File: src/rtl/stream_input_node.sv
// Grid-edge source node: host loads values into a FIFO, and a three-state write
// FSM offers them one at a time on a single fixed port using the req/ack handshake.
module stream_input_node #(
  parameter int DEPTH   = 16,
  parameter int OUT_DIR = 1,
  parameter int VAL_MAX = 999
) (
  input  logic               clk,
  input  logic               reset_n,
  input  logic               loadValid,
  input  logic signed [11:0] loadData,
  output logic               loadReady,
  output logic signed [11:0] upOut,
  output logic signed [11:0] downOut,
  output logic signed [11:0] leftOut,
  output logic signed [11:0] rightOut,
  output logic        [3:0]  requestWrite,
  output logic        [3:0]  ackRead,
  input  logic        [3:0]  dataReady,
  input  logic        [3:0]  ackWrite,
  output logic               fifoEmpty,
  output logic        [7:0]  sentCount
);

  localparam int AW = $clog2(DEPTH);
  localparam int CW = AW + 1;
  localparam logic [CW-1:0]     FULL_CNT = CW'(DEPTH);
  localparam logic [3:0]        DIR_MASK = 4'b0001 << OUT_DIR;
  localparam logic signed [11:0] VMAX    = 12'(VAL_MAX);
  localparam logic signed [11:0] VMIN    = -VMAX;

  typedef enum logic [1:0] {
    IDLE    = 2'd0,
    OFFER   = 2'd1,
    RELEASE = 2'd2
  } state_t;

  function automatic logic signed [11:0] saturate(input logic signed [11:0] v);
    if (v > VMAX) begin
      saturate = VMAX;
    end else if (v < VMIN) begin
      saturate = VMIN;
    end else begin
      saturate = v;
    end
  endfunction

  logic signed [11:0] mem_r [DEPTH];
  logic [AW-1:0]      wr_ptr_r;
  logic [AW-1:0]      rd_ptr_r;
  logic [CW-1:0]      count_r;
  state_t             state_r;
  state_t             state_s;
  logic signed [11:0] data_r;
  logic               req_r;
  logic [7:0]         sent_r;
  logic               push_s;
  logic               pop_s;
  logic               offer_s;
  logic               ack_s;
  logic               empty_s;
  logic               full_s;
  logic               unused_s;

  assign empty_s   = (count_r == {CW{1'b0}});
  assign full_s    = (count_r == FULL_CNT);
  // Held low during reset so nothing is accepted while the node is cleared.
  assign loadReady = reset_n & ~full_s;
  assign push_s    = loadValid & loadReady;
  assign ack_s     = |(ackWrite & DIR_MASK);
  assign unused_s  = ^dataReady;

  assign upOut        = (OUT_DIR == 0) ? data_r : 12'sd0;
  assign downOut      = (OUT_DIR == 1) ? data_r : 12'sd0;
  assign leftOut      = (OUT_DIR == 2) ? data_r : 12'sd0;
  assign rightOut     = (OUT_DIR == 3) ? data_r : 12'sd0;
  assign requestWrite = req_r ? DIR_MASK : 4'b0000;
  assign ackRead      = 4'b0000;
  assign fifoEmpty    = empty_s;
  assign sentCount    = sent_r;

  // FIFO storage; the saturated value lands at the tail.
  always_ff @(posedge clk) begin
    if (push_s) begin
      mem_r[wr_ptr_r] <= saturate(loadData);
    end
  end

  // FIFO pointers and occupancy count.
  always_ff @(posedge clk or negedge reset_n) begin
    if (!reset_n) begin
      wr_ptr_r <= {AW{1'b0}};
      rd_ptr_r <= {AW{1'b0}};
      count_r  <= {CW{1'b0}};
    end else begin
      if (push_s) begin
        wr_ptr_r <= wr_ptr_r + AW'(1);
      end
      if (pop_s) begin
        rd_ptr_r <= rd_ptr_r + AW'(1);
      end
      case ({push_s, pop_s})
        2'b10:   count_r <= count_r + CW'(1);
        2'b01:   count_r <= count_r - CW'(1);
        default: count_r <= count_r;
      endcase
    end
  end

  // Write FSM state register.
  always_ff @(posedge clk or negedge reset_n) begin
    if (!reset_n) begin
      state_r <= IDLE;
    end else begin
      state_r <= state_s;
    end
  end

  // Next state; RELEASE waits for the ack to drop so a held ack pops only once.
  always_comb begin
    state_s = state_r;
    pop_s   = 1'b0;
    offer_s = 1'b0;
    case (state_r)
      IDLE: begin
        if (!empty_s) begin
          offer_s = 1'b1;
          state_s = OFFER;
        end else begin
          state_s = IDLE;
        end
      end
      OFFER: begin
        if (ack_s) begin
          pop_s   = 1'b1;
          state_s = RELEASE;
        end else begin
          state_s = OFFER;
        end
      end
      RELEASE: begin
        if (!ack_s) begin
          state_s = IDLE;
        end else begin
          state_s = RELEASE;
        end
      end
      default: begin
        state_s = IDLE;
      end
    endcase
  end

  // Registered port data, request and delivery counter.
  always_ff @(posedge clk or negedge reset_n) begin
    if (!reset_n) begin
      data_r <= 12'sd0;
      req_r  <= 1'b0;
      sent_r <= 8'd0;
    end else begin
      if (offer_s) begin
        data_r <= mem_r[rd_ptr_r];
        req_r  <= 1'b1;
      end else if (pop_s) begin
        req_r  <= 1'b0;
        sent_r <= sent_r + 8'd1;
      end
    end
  end

endmodule

File: config.mk
export PLATFORM = ihp-sg13g2
export DESIGN_NAME = stream_input_node
export DESIGN_NICKNAME = d
export VERILOG_FILES = /design/src/rtl/stream_input_node.sv
export SDC_FILE = /design/constraint.sdc
export NUM_CORES = 1
export LEC_CHECK = 0
export ABC_AREA = 1
export BUFFER_PORTS_ARGS = -buffer_cell sg13g2_buf_2
export CELL_PAD_IN_SITES_DETAIL_PLACEMENT = 1
export CELL_PAD_IN_SITES_GLOBAL_PLACEMENT = 1
export CORE_ASPECT_RATIO = 0.9
export CORE_MARGIN = 22
export CORE_UTILIZATION = 35
export CTS_CLUSTER_SIZE = 7
export DETAILED_ROUTE_END_ITERATION = 12
export GPL_TIMING_DRIVEN = 0
export HOLD_SLACK_MARGIN = 0.08
export PLACE_DENSITY = 0.66
export SLEW_MARGIN = 20
export SYNTH_ARGS = -nofsm -noshare
export SYNTH_HDL_FRONTEND = slang
export SYNTH_SLANG_ARGS = --single-unit
File: constraint.sdc
create_clock -name clk -period 1.15 [get_ports clk]
set_input_delay 0.0575 -clock clk [delete_from_list [all_inputs] [get_ports clk]]
set_output_delay 0.0575 -clock clk [all_outputs]
set_load 0.005 [all_outputs]
File: ihp-sg13g2_excerpts/config.mk
# From ihp-sg13g2/config.mk (excerpt)
# The design's config.mk overrides what is set with ?=.
export DONT_USE_CELLS += \
sg13g2_lgcp_1 \
sg13g2_sighold \
sg13g2_slgcp_1 \
sg13g2_dfrbp_2
export IO_PLACER_V ?= Metal2
export IO_PLACER_H ?= Metal3
export CORE_MARGIN ?= 17.5
export PLACE_DENSITY ?= 0.65
export MIN_ROUTING_LAYER    ?= Metal2
export MAX_ROUTING_LAYER    ?= Metal5
File: ihp-sg13g2_excerpts/tech.lef
# From ihp-sg13g2/lef/sg13g2_tech.lef (excerpt)
LAYER Metal2
  TYPE ROUTING ;
  DIRECTION VERTICAL ;
  PITCH 0.48 ;
  WIDTH 0.20 ;
END Metal2
LAYER Metal3
  TYPE ROUTING ;
  DIRECTION HORIZONTAL ;
  PITCH 0.42 ;
  WIDTH 0.20 ;
END Metal3
LAYER Metal4
  TYPE ROUTING ;
  DIRECTION VERTICAL ;
  PITCH 0.48 ;
  WIDTH 0.20 ;
END Metal4
LAYER Metal5
  TYPE ROUTING ;
  DIRECTION HORIZONTAL ;
  PITCH 0.42 ;
  WIDTH 0.20 ;
END Metal5
# From ihp-sg13g2/lef/sg13g2_stdcell.lef (excerpt)
SITE CoreSite
  CLASS CORE ;
  SIZE 0.48 BY 3.78 ;
END CoreSite
File: ihp-sg13g2_excerpts/setRC.tcl
# From ihp-sg13g2/setRC.tcl (excerpt)
# Resistance in kohm and capacitance in pF, per um of wire. Final timing uses extracted values instead.
set_layer_rc -layer Metal2 -resistance 2.53519E-03 -capacitance 1.69121E-04
set_layer_rc -layer Metal3 -resistance 1.54329E-03 -capacitance 1.82832E-04
set_layer_rc -layer Metal4 -resistance 6.31424E-04 -capacitance 1.66454E-04
set_layer_rc -layer Metal5 -resistance 6.84051E-04 -capacitance 8.57431E-05
set_wire_rc -signal -resistance 2.07259E-03 -capacitance 1.73072E-04
set_wire_rc -clock -resistance 2.48603E-03 -capacitance 1.44812E-04
File: ihp-sg13g2_excerpts/cells.lib
/* Excerpt of the cell library that the flow read, with its values unchanged. Cells: for some kinds
   of gate, the type with the most total area after synthesis (run 1). Some cells of the worst setup
   path after synthesis (run 1) are included. Delay tables are given for some arcs of that path, cut
   to the rows and columns near its slews and loads. The other tables are samples, cut to their
   first index points. Everything else is left out. */
/* ihp-sg13g2/lib/sg13g2_stdcell_typ_1p20V_25C.lib */
library (sg13g2_stdcell_typ_1p20V_25C) {
  delay_model : table_lookup;
  capacitive_load_unit (1,pf);
  leakage_power_unit : "1pW";
  time_unit : "1ns";
  voltage_unit : "1V";
  input_threshold_pct_fall : 50;
  input_threshold_pct_rise : 50;
  nom_temperature : 25;
  nom_voltage : 1.2;
  output_threshold_pct_fall : 50;
  output_threshold_pct_rise : 50;
  slew_lower_threshold_pct_fall : 20;
  slew_lower_threshold_pct_rise : 20;
  slew_upper_threshold_pct_fall : 80;
  slew_upper_threshold_pct_rise : 80;
  operating_conditions (sg13g2_stdcell_typ_1p20V_25C) {
    process : 1;
    temperature : 25;
    voltage : 1.2;
  }
  power_lut_template (POWER_7x7ds1) {
    variable_1 : input_transition_time;
    variable_2 : total_output_net_capacitance;
  }
  lu_table_template (TIMING_DELAY_7x7ds1) {
    variable_1 : input_net_transition;
    variable_2 : total_output_net_capacitance;
  }
  power_lut_template (passive_POWER_7x1ds1) {
    variable_1 : input_transition_time;
  }
  cell (sg13g2_a21oi_1) {
    area : 9.072;
    cell_leakage_power : 114.477;
    pin (Y) {
      direction : "output";
      function : "!((A1*A2)+B1)";
    }
    pin (A1) {
      direction : "input";
      capacitance : 0.00301392;
    }
    pin (A2) {
      direction : "input";
      capacitance : 0.00304949;
    }
    pin (B1) {
      direction : "input";
      capacitance : 0.00287829;
    }
  }
  cell (sg13g2_buf_1) {
    area : 7.2576;
    cell_leakage_power : 110.317;
    pin (X) {
      direction : "output";
      function : "A";
    }
    pin (A) {
      direction : "input";
      capacitance : 0.00226339;
    }
  }
  cell (sg13g2_buf_8) {
    area : 23.5872;
    pin (X) {
      direction : "output";
      function : "A";
      timing () {
        related_pin : "A";
        timing_sense : positive_unate;
        timing_type : combinational;
        cell_rise (TIMING_DELAY_7x7ds1) {
          index_1 ("0.0186, 0.0966, 0.174");
          index_2 ("0.001, 0.1872, 0.312");
          values ( \
            "0.0558704, 0.128711, 0.172578", \
            "0.0936785, 0.167695, 0.211413", \
            "0.118276, 0.194256, 0.23788" \
          );
        }
      }
    }
    pin (A) {
      direction : "input";
      capacitance : 0.00856578;
    }
  }
  cell (sg13g2_dfrbpq_1) {
    area : 48.9888;
    cell_leakage_power : 510.516;
    pin (Q) {
      direction : "output";
      function : "IQ";
      timing () {
        related_pin : "CLK";
        timing_sense : non_unate;
        timing_type : rising_edge;
        cell_fall (TIMING_DELAY_7x7ds1) {
          index_1 ("0.0186, 0.0966");
          index_2 ("0.001, 0.0234, 0.039");
          values ( \
            "0.154285, 0.209118, 0.243731", \
            "0.191894, 0.246853, 0.281603" \
          );
        }
      }
    }
    pin (CLK) {
      direction : "input";
      capacitance : 0.00276968;
      internal_power () {
        rise_power (passive_POWER_7x1ds1) {
          index_1 ("0.0186, 0.0966, 0.174");
          values ( \
            "0.0110468, 0.0106605, 0.0106869" \
          );
        }
      }
    }
    pin (D) {
      direction : "input";
      capacitance : 0.00141962;
    }
    pin (RESET_B) {
      direction : "input";
      capacitance : 0.00508666;
    }
    ff (IQ,IQN) {
      clear : "RESET_B'";
      clocked_on : "CLK";
      next_state : "D";
    }
  }
  cell (sg13g2_inv_1) {
    area : 5.4432;
    pin (Y) {
      direction : "output";
      function : "!(A)";
      timing () {
        related_pin : "A";
        timing_sense : negative_unate;
        timing_type : combinational;
        cell_rise (TIMING_DELAY_7x7ds1) {
          index_1 ("0.0186, 0.0966, 0.174");
          index_2 ("0.001, 0.0234");
          values ( \
            "0.0205647, 0.0848969", \
            "0.0398334, 0.127379", \
            "0.0494593, 0.16103" \
          );
        }
      }
    }
    pin (A) {
      direction : "input";
      capacitance : 0.00286745;
    }
  }
  cell (sg13g2_nand2_1) {
    area : 7.2576;
    cell_leakage_power : 81.2456;
    pin (Y) {
      direction : "output";
      function : "!(A*B)";
    }
    pin (A) {
      direction : "input";
      capacitance : 0.00288593;
    }
    pin (B) {
      direction : "input";
      capacitance : 0.00297812;
    }
  }
  cell (sg13g2_nand2b_2) {
    area : 14.5152;
    pin (Y) {
      direction : "output";
      function : "!(!A_N*B)";
      timing () {
        related_pin : "B";
        timing_sense : negative_unate;
        timing_type : combinational;
        cell_fall (TIMING_DELAY_7x7ds1) {
          index_1 ("0.0186, 0.0966");
          index_2 ("0.001, 0.0468");
          values ( \
            "0.0274965, 0.129096", \
            "0.0485484, 0.170376" \
          );
        }
      }
    }
    pin (A_N) {
      direction : "input";
      capacitance : 0.00219968;
    }
    pin (B) {
      direction : "input";
      capacitance : 0.00561566;
    }
  }
  cell (sg13g2_nor2_2) {
    area : 10.8864;
    pin (Y) {
      direction : "output";
      function : "!(A+B)";
      timing () {
        related_pin : "B";
        timing_sense : negative_unate;
        timing_type : combinational;
        cell_rise (TIMING_DELAY_7x7ds1) {
          index_1 ("0.0186, 0.0966, 0.174");
          index_2 ("0.001, 0.0234");
          values ( \
            "0.0310609, 0.0993172", \
            "0.0515849, 0.133242", \
            "0.062146, 0.161613" \
          );
        }
      }
    }
    pin (A) {
      direction : "input";
      capacitance : 0.00580332;
    }
    pin (B) {
      direction : "input";
      capacitance : 0.00560432;
    }
  }
  cell (sg13g2_o21ai_1) {
    area : 9.072;
    cell_leakage_power : 126.64;
    pin (Y) {
      direction : "output";
      function : "!((A1+A2)*B1)";
      internal_power () {
        related_pin : "B1";
        rise_power (POWER_7x7ds1) {
          index_1 ("0.0186, 0.0966, 0.174");
          index_2 ("0.001, 0.0234");
          values ( \
            "0.00172614, 0.00224959", \
            "0.00156982, 0.00200902", \
            "0.00172095, 0.00186158" \
          );
        }
      }
    }
    pin (A1) {
      direction : "input";
      capacitance : 0.00337155;
    }
    pin (A2) {
      direction : "input";
      capacitance : 0.0033406;
    }
    pin (B1) {
      direction : "input";
      capacitance : 0.00320963;
    }
  }
}
=== Cells and area after synthesis (run 1), for the excerpt's cell types ===
{| class="wikitable"
|+ Cells by type
! cell !! count !! total area (um^2)
|-
| dfrbpq_1 || 212 || 10385.6
|-
| o21ai_1 || 213 || 1932.3
|-
| nand2_1 || 210 || 1524.1
|-
| buf_1 || 67 || 486.3
|-
| a21oi_1 || 42 || 381.0
|-
| buf_8 || 9 || 212.3
|-
| inv_1 || 24 || 130.6
|-
| nor2_2 || 7 || 76.2
|-
| nand2b_2 || 1 || 14.5
|-
| other types (24) || 332 || 3327.2
|-
| all cells || 1117 || 18470.2
|}

=== Cell delays on the worst setup path before layout (run 1) ===
OpenSTA, ideal clock, no wires.

* Path type: reg2reg
* Clock arrival at the launching flip-flop: 0.0000 ns

{| class="wikitable"
|+ Arcs
! cell !! arc !! edges !! slew at the input (ns) !! fanout !! load (pF) !! arc delay (ns)
|-
| dfrbpq_1 || CLK -> Q || rise -> fall || 0.0000 || 5 || 0.0233 || 0.1999
|-
| nor2_2 || B -> Y || fall -> rise || 0.0784 || 3 || 0.0092 || 0.0756
|-
| nand3_1 || B -> Y || rise -> fall || 0.0654 || 2 || 0.0054 || 0.0964
|-
| nand3_1 || A -> Y || fall -> rise || 0.0748 || 1 || 0.0087 || 0.0694
|-
| buf_8 || A -> X || rise -> rise || 0.0586 || 10 || 0.0435 || 0.0920
|-
| nand2_2 || A -> Y || rise -> fall || 0.0365 || 6 || 0.0249 || 0.0875
|-
| xnor2_1 || B -> Y || fall -> fall || 0.0861 || 3 || 0.0115 || 0.1434
|-
| inv_1 || A -> Y || fall -> rise || 0.0886 || 1 || 0.0057 || 0.0557
|-
| nand2b_2 || B -> Y || rise -> fall || 0.0448 || 2 || 0.0083 || 0.0520
|-
| nand2_2 || A -> Y || fall -> rise || 0.0422 || 2 || 0.0062 || 0.0344
|-
| nand3_1 || C -> Y || rise -> fall || 0.0314 || 1 || 0.0055 || 0.0886
|-
| nand2_2 || B -> Y || fall -> rise || 0.0773 || 1 || 0.0014 || 0.0435
|}

* Arrival time: 1.0384 ns
* Data required time: 1.0317 ns
* Slack: -0.0067 ns

==> results of run 1 <==
-- synth_stat cells --
library cell,instances,area share (%)
a21o_1,10,0.69
nor2_2,7,0.41
nor4_1,1,0.059
tiehi,1,0.039
nor3_1,8,0.39
a21oi_2,9,0.71
o21ai_1,213,10
inv_2,7,0.28
nor2b_1,7,0.34
nand4_1,1,0.059
nor2b_2,1,0.069
buf_8,9,1.1
nand2b_1,64,3.1
inv_1,24,0.71
nand2b_2,1,0.079
a21oi_1,42,2.1
a221oi_1,13,1.0
inv_4,2,0.12
buf_1,67,2.6
nor3_2,7,0.62
nor2_1,18,0.71
nand3b_1,1,0.069
and2_1,4,0.20
nand3_1,87,4.3
xor2_1,4,0.31
a22oi_1,10,0.59
buf_2,43,2.1
buf_4,4,0.31
nand2_1,210,8.3
nand2_2,21,1.2
tielo,1,0.039
dfrbpq_1,212,56
xnor2_1,8,0.63
-- area by class of cell --
cell class | instances | area (µm²)
Sequential cell | 212 | 10400
Inverter | 33 | 234
Multi-Input combinational cell | 747 | 7000
Timing Repair Buffer | 288 | 4950
Fill cell | 3327 | 24300
Buffer | 121 | 1970
Clock buffer | 44 | 1720
Tie cell | 219 | 1590
-- kinds of logic after synthesis --
family / count (synthesis) / share of synthesized area, %
simple gates: 438 / 19.9
buf+inv: 156 / 7.31
compound gates: 297 / 15.5
flops: 212 / 56.2
other cells: 2 / 0.0786
xor+xnor: 12 / 0.943
-- stage by stage --
step | setup slack, ns | power, mW | std cells | utilization (%) | setup TNS (ns)
6_report | -0.331 | 35.7 | 1664 | 53.5 | -49.76
5_1_grt | -0.427 | 36.9 | 1664 | 53.5 | -65.86
4_1_cts | -0.257 | 34.3 | 1632 | 51.4 | -38.47
3_5_place_dp | -1.31 | 23.7 | 1454 | 40.3 | -215.17
3_3_place_gp | -0.641 | 23.0 | 1372 | 39.1 | -99.62
2_1_floorplan | 0.00980 | 20.0 | 1334 | - | 0
-- final timing paths --
kind / from / to / slack [ns] / depth (start not counted)
setup / recovery: count_r[1] / mem_r[10][0] / -0.33 / 13
hold / removal: loadData[2] / mem_r[5][2] / 0.12 / 3
setup reg to reg: count_r[1] / mem_r[10][0] / -0.33 / 13
hold reg to reg: sentCount[7] / sentCount[7] / 0.27 / 1
max in group asynchronous: reset_n / downOut[10] / 0.53 / 3
min in group asynchronous: reset_n / count_r[3] / 0.18 / 3
-- worst max-delay path, stage by stage, from the launching register on --
cell      delay [ns]
dfrbpq_2        0.19
nor2_2          0.05
nand3_1         0.05
nand3_1         0.11
buf_8           0.11
buf_16          0.07
nor2_2          0.05
inv_2           0.05
nor2_2          0.07
buf_8           0.10
nand2_2         0.12
buf_8           0.13
buf_8           0.07
o21ai_1         0.14
-- timing repair --
| item | CTS | global route |
|---|---|---|
| endpoints found under the setup margin | 205 | 205 |
| hold buffers | 3 | 0 |
| resized for setup | 395 | 101 |
| setup buffers | 134 | 43 |
| hold endpoints to repair | 11 | 0 |
| pin swaps | 84 | 66 |
-- routing by layer --
metal / vias up / track usage, %
Metal3: 326 / 16.8
Metal1: 4786 / -
Metal4: 8 / 0.541
Metal2: 4758 / 24.5
Metal5: - / 0.115
-- sequential cells by signal (all words and copies together), names as in the netlist --
signal     cells
count_r        5
downOut       12
mem_r        176
rd_ptr_r       4
req_r          1
sentCount      8
state_r        2
wr_ptr_r       4
-- power groups by stage --
stage / Clock (mW) / Sequential, mW / Combinational (mW)
floorplan: 0 / 15.2 / 4.87
global route: 7.48 / 15.9 / 13.6
CTS: 7.20 / 15.5 / 11.6
finish: 7.22 / 15.7 / 12.7
detailed placement: 0 / 15.5 / 8.11
global placement: 0 / 15.5 / 7.48
==> flow_metrics.py, run 1 <==
metrics = {
    "route": {
        "drtPass1Iterations": 5,
        "drc": 0,
        "via_count": 9878,
        "routedWlPerCell_um": 36.9,
        "wl_metal4_um": 3020,
        "wl_metal3_um": 27100,
        "detail-route-antenna-nets": 0,
        "avgViaCountPerCell": 5.94,
        "wirelength_um": 61500,
        "wl_metal2_um": 31200,
        "drt_first_iter_violations": 653,
        "top_layer": "Metal5",
    },
    "power_and_ir_drop": {
        "peakVddDrop_uv": 18700,
        "powerDensity_nw_per_um2": 1280,
        "seqPwrFrac_pct": 44.0,
        "p_int_mw": 25.2,
        "power.leakage_nw": 1600,
        "power.switching_mw": 10.4,
        "clkPwrFrac_pct": 20.2,
        "switching_share_pct": 29.2,
        "combPwrFrac_pct": 35.7,
    },
    "global_route": {
        "grt_pass1_wl_um": 84300,
        "grt_max_degree": 9,
        "gr-usage-all-layers_pct": 10.3,
        "grt-ovfl-total": 0,
        "antenna_found_initial": 0,
        "grt_pass1_vias": 10100,
    },
    "timing": {
        "fin_crit_sh_pct": 129,
        "holdWs_ns": 0.124,
        "drv_slew": 0,
        "finalSetupViolations": 196,
        "fin_crit_ns": 1.48,
        "drv_fanout": 0,
        "fmax_mhz": 675,
        "fin_skew_ns": 0.0107,
        "finalHoldViolCount": 0,
        "slew_headroom_pct": 81.2,
        "setup_ws_ns": -0.331,
        "tightest_slew_ns": 0.470,
        "rsz0062_at_grt": "yes",
    },
    "synthesis": {
        "synth_cell_types": 33,
        "syn_inst": 1117,
        "synth_seq_cells": 212,
        "ys_seq_area_share_pct": 56.2,
        "yosys_warnings": 1,
        "avgSynthCellArea_um2": 16.5,
        "syn-cell-area_um2": 18500,
    },
    "cells_and_area": {
        "final_common_cell": "o21ai_1",
        "synthToLayoutAreaGrowth_pct": 50.9,
        "antenna_cells": 0,
        "final_cell_mix": "213 x o21ai_1, 204 x dfrbpq_1, 176 x tiehi, 168 x nand2_1, 167 x buf_1",
        "num-nets-final": 1685,
        "drive_gt1_share_pct": 24.9,
        "final_cell_area_um2": 27900,
    },
    "critical_path": {
        "crit_path_end_kind": "register",
        "cp-start-kind": "register",
        "cp.arrival_ns": 1.62,
        "path_max_fanout": 4,
        "required_ns": 1.29,
        "crit_type": "reg2reg",
    },
    "place": {
        "port_buffers": 38,
        "placed_area_um2": 21000,
        "dp_hpwl_um": 41100,
        "gp_congestion": 0.470,
    },
    "cts": {
        "clkSinkCount": 212,
        "max-clock-path-buffers": 3,
        "htree_levels": 3,
        "clock_latency_ns": 0.30,
        "clkTransAtPathRegs_ns": 0.03,
        "numCtsBuffers": 40,
        "cts_root_buf": "buf_8",
        "cts_tree": "built",
    },
    "status": {
        "violations": "setup timing",
        "status": "complete, but fails checks",
    },
    "floorplanning": {
        "io_pins": 89,
        "dieArea_um2": 75000,
        "die_h_um": 262,
        "taps": 0,
        "initial_core_util_pct": 35.4,
        "core_um2": 52100,
        "die_x_um": 286,
        "rows": 57,
    },
    "flow_run": {
        "max_cap_violations": 0,
    },
    "worst_hold_path": {
        "hp-class": "in2reg",
    },
}
Power figures use the tool's default switching activity.
==> run 2, diff against run 1 <==
REMOVE_ABC_BUFFERS = 1   (was default)
==> run 2 against run 1 <==
Compared with the run above: sequential share of layout area is 1.9 points higher; largest cell class unchanged; sequential cell count did not move; highest routed layer unchanged; first-iteration DRC count down 4.1%; combinational power fell by 10%; critical endpoint is now mem_r[5][1]; the flow still finishes with violations (setup timing); register-to-register slack about the same.
==> flow_metrics.py, run 2 (same netlist as run 1, synthesis figures left out) <==
metrics = {
    "cells_and_area": {
        "layoutNonFillerInstCount": 1563,
        "final_common_cell": "o21ai_1",
        "largest_reg_flops": 176,
        "final_cell_area_um2": 26500,
        "regMostFlops": "mem_r",
        "antenna_cells": 0,
        "synthToLayoutAreaGrowth_pct": 43.6,
        "num-nets-final": 1586,
        "final_cell_mix": "213 x o21ai_1, 204 x dfrbpq_1, 176 x tiehi, 175 x nand2_1, 110 x buf_1",
        "drive_gt1_share_pct": 22.8,
        "post-route-util_pct": 50.9,
        "fill_cells": 3387,
    },
    "cts": {
        "cts_root_buf": "buf_8",
        "cts_tree": "built",
        "numCtsBuffers": 40,
        "clkSinkCount": 212,
        "htree_levels": 3,
        "max-clock-path-buffers": 3,
        "clkTransAtPathRegs_ns": 0.02,
        "clock_latency_ns": 0.31,
    },
    "worst_hold_path": {
        "holdPathStages": 3,
        "hp-class": "in2reg",
    },
    "route": {
        "drt_first_iter_violations": 626,
        "drtPass1Iterations": 4,
        "detail-route-antenna-nets": 0,
        "avgViaCountPerCell": 6.21,
        "drc": 0,
        "via_count": 9713,
        "wl_metal2_um": 32300,
        "wl_metal3_um": 23100,
        "wirelength_um": 58700,
        "wl_metal4_um": 3230,
        "routedWlPerCell_um": 37.5,
    },
    "timing": {
        "slew_headroom_pct": 85.1,
        "holdWs_ns": 0.131,
        "tightest_slew_ns": 0.374,
        "finalSetupTns_ns": -43.94,
        "fmax_mhz": 675,
        "fin_skew_ns": 0.0137,
        "setup_ws_ns": -0.331,
        "rsz0062_at_grt": "yes",
        "drv_slew": 0,
        "fin_crit_ns": 1.48,
        "drv_fanout": 0,
        "finalSetupViolations": 198,
        "fin_crit_sh_pct": 129,
        "finalHoldViolCount": 0,
    },
    "power_and_ir_drop": {
        "powerDensity_nw_per_um2": 1290,
        "clkPwrFrac_pct": 21.0,
        "power_mw": 34.2,
        "peakVddDrop_uv": 13400,
        "power.leakage_nw": 1670,
        "power.switching_mw": 9.73,
        "switching_share_pct": 28.4,
        "combPwrFrac_pct": 33.2,
        "p_int_mw": 24.5,
        "seqPwrFrac_pct": 45.8,
    },
    "floorplanning": {
        "io_pins": 89,
        "die_x_um": 286,
        "initial_core_util_pct": 35.4,
        "dieArea_um2": 75000,
        "die_h_um": 262,
        "core_um2": 52100,
        "rows": 57,
        "taps": 0,
    },
    "status": {
        "status": "complete, but fails checks",
        "violations": "setup timing",
    },
    "global_route": {
        "grt_max_degree": 9,
        "gr-usage-all-layers_pct": 9.56,
        "grt-ovfl-total": 0,
        "antenna_found_initial": 0,
        "grt_pass1_wl_um": 79500,
        "grt_pass1_vias": 9821,
    },
    "critical_path": {
        "path_max_fanout": 8,
        "crit_type": "reg2reg",
        "cp-start-kind": "register",
        "cp.arrival_ns": 1.62,
        "crit_path_end_kind": "register",
        "rr_worst_depth": 11,
        "required_ns": 1.29,
    },
    "place": {
        "place_ws_ns": -1.46,
        "dp_cells": 1388,
        "port_buffers": 38,
        "dp_hpwl_um": 34800,
        "placed_area_um2": 20300,
        "gp_congestion": 0.466,
    },
    "flow_run": {
        "max_cap_violations": 0,
    },
}
==> run 2: cell types whose count changed in the layout (fill, tap and decap cells not counted), moves of 4 or more <==
cell / previous run / this run
dlygate4sd3_1: 3 / 7
buf_16: 85 / 90
buf_8: 115 / 69
nand2_1: 168 / 175
buf_4: 11 / 6
buf_1: 167 / 110
nand2_2: 63 / 56
==> run 2: worst paths after layout <==
check,start,to,slack (ns)
max,count_r[0],mem_r[5][1],-0.33
min,loadData[8],mem_r[11][8],0.13
max reg2reg,count_r[0],mem_r[5][1],-0.33
min reg2reg,sentCount[7],sentCount[7],0.27
max in group asynchronous,reset_n,downOut[3],0.55
min in group asynchronous,reset_n,rd_ptr_r[2],0.16
==> run 2: power by group through the flow <==
stage | Sequential, mW | Clock [mW] | Combinational [mW]
6_report | 15.7 | 7.20 | 11.4
5_1_grt | 15.8 | 7.48 | 12.2
4_1_cts | 15.4 | 7.17 | 10.2
3_5_place_dp | 15.5 | 0 | 7.31
3_3_place_gp | 15.8 | 0 | 5.99
2_1_floorplan | 15.3 | 0 | 4.32
==> run 2: final cells by class <==
class / instances / area (µm²) / area share, %
Clock buffer: 42 / 1710 / 6.44
Multi-Input combinational cell: 747 / 6970 / 26.3
Timing Repair Buffer: 310 / 5640 / 21.2
Inverter: 33 / 221 / 0.835
Sequential cell: 212 / 10400 / 39.2
Tie cell: 219 / 1590 / 5.99
==> run 2: per-layer routing <==
metal | GRT usage, % | share of wire (%) | vias up
Metal2 | 24.8 | 55 | 4768
Metal5 | 0 | 0.060 | -
Metal3 | 14.0 | 39 | 361
Metal1 | - | - | 4580
Metal4 | 0.674 | 5.5 | 4
==> run 2: what timing repair did <==
action	4_1_cts	5_1_grt
hold buffers	7	0
endpoints found under the hold margin	6	0
resized for setup	375	85
setup buffers	150	27
endpoints found under the setup margin	207	205
pin swaps	110	57
==> run 2: critical path, cell delays in order (launching register included) <==
cell and delay [ns]:
dfrbpq_2 0.19, nor2_2 0.04, nand3_1 0.05, nand3_1 0.17
buf_8 0.14, buf_1 0.09, nor3_2 0.09, buf_2 0.12
nand2_2 0.10, buf_8 0.13, buf_16 0.08, o21ai_1 0.12
==> run 3, diff against run 2 <==
PLACE_DENSITY = default   (was 0.66)
PLACE_DENSITY_LB_ADDON = 0.3   (was default)
==> run 3 against run 2 <==
Compared with the run above: the flow still finishes with violations (setup timing); clock power fell by 0.7%; utilization fell by 0.73 points; register-to-register slack barely moved; sequential share of layout area rose by 0.58 points; via count fell by 2.5%; sequential power barely moved; hold slack improved by 0.013 ns; combinational power fell by 6%; first-iteration DRC count fell by 3.7%; clock skew fell by 0.0064 ns; wire length fell by 8.7%; non-clock buffer count fell by 22; largest cell class unchanged.
==> flow_metrics.py, run 3 (same netlist as run 1, synthesis figures left out) <==
metrics = {
    "status": {
        "status": "complete, but fails checks",
        "violations": "setup timing",
    },
    "cts": {
        "numCtsBuffers": 40,
        "cts_root_buf": "buf_8",
        "htree_levels": 3,
        "max-clock-path-buffers": 3,
        "clock_latency_ns": 0.30,
        "clkTransAtPathRegs_ns": 0.02,
        "clkSinkCount": 212,
        "cts_tree": "built",
    },
    "timing": {
        "slew_headroom_pct": 84.9,
        "fin_crit_sh_pct": 129,
        "finalHoldViolCount": 0,
        "finalSetupViolations": 198,
        "drv_fanout": 0,
        "holdWs_ns": 0.144,
        "tightest_slew_ns": 0.378,
        "setup_ws_ns": -0.334,
        "rsz0062_at_grt": "yes",
        "fmax_mhz": 674,
        "fin_crit_ns": 1.48,
        "drv_slew": 0,
        "fin_skew_ns": 0.00735,
    },
    "route": {
        "drt_first_iter_violations": 603,
        "drc": 0,
        "wirelength_um": 53600,
        "avgViaCountPerCell": 6.15,
        "via_count": 9474,
        "routedWlPerCell_um": 34.8,
        "detail-route-antenna-nets": 0,
        "drtPass1Iterations": 5,
    },
    "power_and_ir_drop": {
        "power.leakage_nw": 1690,
        "powerDensity_nw_per_um2": 1280,
        "peakVddDrop_uv": 11900,
    },
    "place": {
        "placed_area_um2": 20300,
        "gp_congestion": 0.459,
        "port_buffers": 38,
        "place_ws_ns": -1.56,
        "dp_hpwl_um": 34100,
    },
    "floorplanning": {
        "taps": 0,
        "die_x_um": 286,
        "io_pins": 89,
        "core_um2": 52100,
        "die_h_um": 262,
        "dieArea_um2": 75000,
        "rows": 57,
        "initial_core_util_pct": 35.4,
    },
    "critical_path": {
        "crit_type": "reg2reg",
        "required_ns": 1.31,
        "worstReg2RegStart": "count_r[1]",
        "crit_path_end_kind": "register",
        "cp-start-kind": "register",
        "critPathLaunch": "count_r[1]",
        "cp.arrival_ns": 1.64,
        "path_max_fanout": 5,
    },
    "cells_and_area": {
        "final_common_cell": "o21ai_1",
        "final_cell_mix": "213 x o21ai_1, 203 x dfrbpq_1, 185 x nand2_1, 176 x tiehi, 91 x buf_1",
        "largest_reg_flops": 176,
        "fill_cells": 3389,
        "final_cell_area_um2": 26100,
        "drive_gt1_share_pct": 21.7,
        "synthToLayoutAreaGrowth_pct": 41.5,
        "regMostFlops": "mem_r",
        "num-nets-final": 1564,
        "antenna_cells": 0,
    },
    "global_route": {
        "grt_max_degree": 9,
        "gr-usage-all-layers_pct": 9.02,
        "grt_pass1_wl_um": 76400,
        "antenna_found_initial": 0,
        "grt_pass1_vias": 9624,
        "grt-ovfl-total": 0,
    },
    "worst_hold_path": {
        "hp-class": "in2reg",
        "hold_start": "loadData[2]",
    },
    "flow_run": {
        "max_cap_violations": 0,
    },
}
-- run 3: cell types whose count changed in the layout (fill, tap and decap cells not counted), moves of 3 or more --
cell and change:
nand2_2 -10, a21oi_1 +11, a21oi_2 -11, buf_1 -19
buf_16 -3, buf_4 +4, nand2_1 +10
-- run 3: where the power goes --
group	switching [mW]	total (mW)	internal (mW)
Sequential	1.18	15.6	14.4
Clock	2.41	7.15	4.73
Combinational	5.63	10.7	5.04
-- run 3: worst paths after layout --
path	slack, ns	depth (start not counted)	endpoint
hold reg to reg	0.28	1	sentCount[7]
hold / removal	0.14	3	mem_r[7][2]
max in group asynchronous	0.55	2	downOut[7]
setup / recovery	-0.33	13	mem_r[9][3]
min in group asynchronous	0.31	4	count_r[4]
setup reg to reg	-0.33	13	mem_r[9][3]
-- run 3: critical path, stage by stage, from the launching register on --
cell      delay, ns
dfrbpq_2       0.19
nor2_2         0.05
nand3_1        0.05
nand3_1        0.10
buf_2          0.11
buf_8          0.08
nor2_2         0.07
inv_2          0.06
nor2_2         0.16
nand2_2        0.15
buf_8          0.13
buf_2          0.09
nand2_1        0.05
o21ai_1        0.06
-- run 3: cell type report --
class | count | area [µm²] | share of cell area, %
Clock buffer | 42 | 1710 | 6.54
Inverter | 33 | 218 | 0.833
Multi-Input combinational cell | 747 | 6870 | 26.3
Sequential cell | 212 | 10400 | 39.8
Tie cell | 219 | 1590 | 6.08
Timing Repair Buffer | 288 | 5350 | 20.5
-- run 3: what timing repair did --
item / in CTS / in global routing
hold buffers: 5 / 0
setup endpoints to repair: 208 / 200
endpoints found under the hold margin: 10 / 0
setup buffers: 110 / 22
resized for setup: 346 / 74
pin swaps: 62 / 37
-- run 3: through the flow --
step | std cells | power (mW) | setup TNS, ns | utilization [%]
2_1_floorplan | 1211 | 19.7 | -54.51 | -
3_3_place_gp | 1249 | 21.7 | -236.88 | 36.9
3_5_place_dp | 1395 | 22.7 | -263.96 | 39.0
4_1_cts | 1531 | 32.5 | -23.54 | 49.0
5_1_grt | 1541 | 34.8 | -65.76 | 50.1
6_report | 1541 | 33.4 | -49.02 | 50.1
-- run 3: layer usage --
metal / global-route usage (%) / wire length [µm]
Metal2: 24.1 / 29800
Metal3: 12.7 / 20300
Metal4: 0.564 / 3430
Metal5: 0 / 80
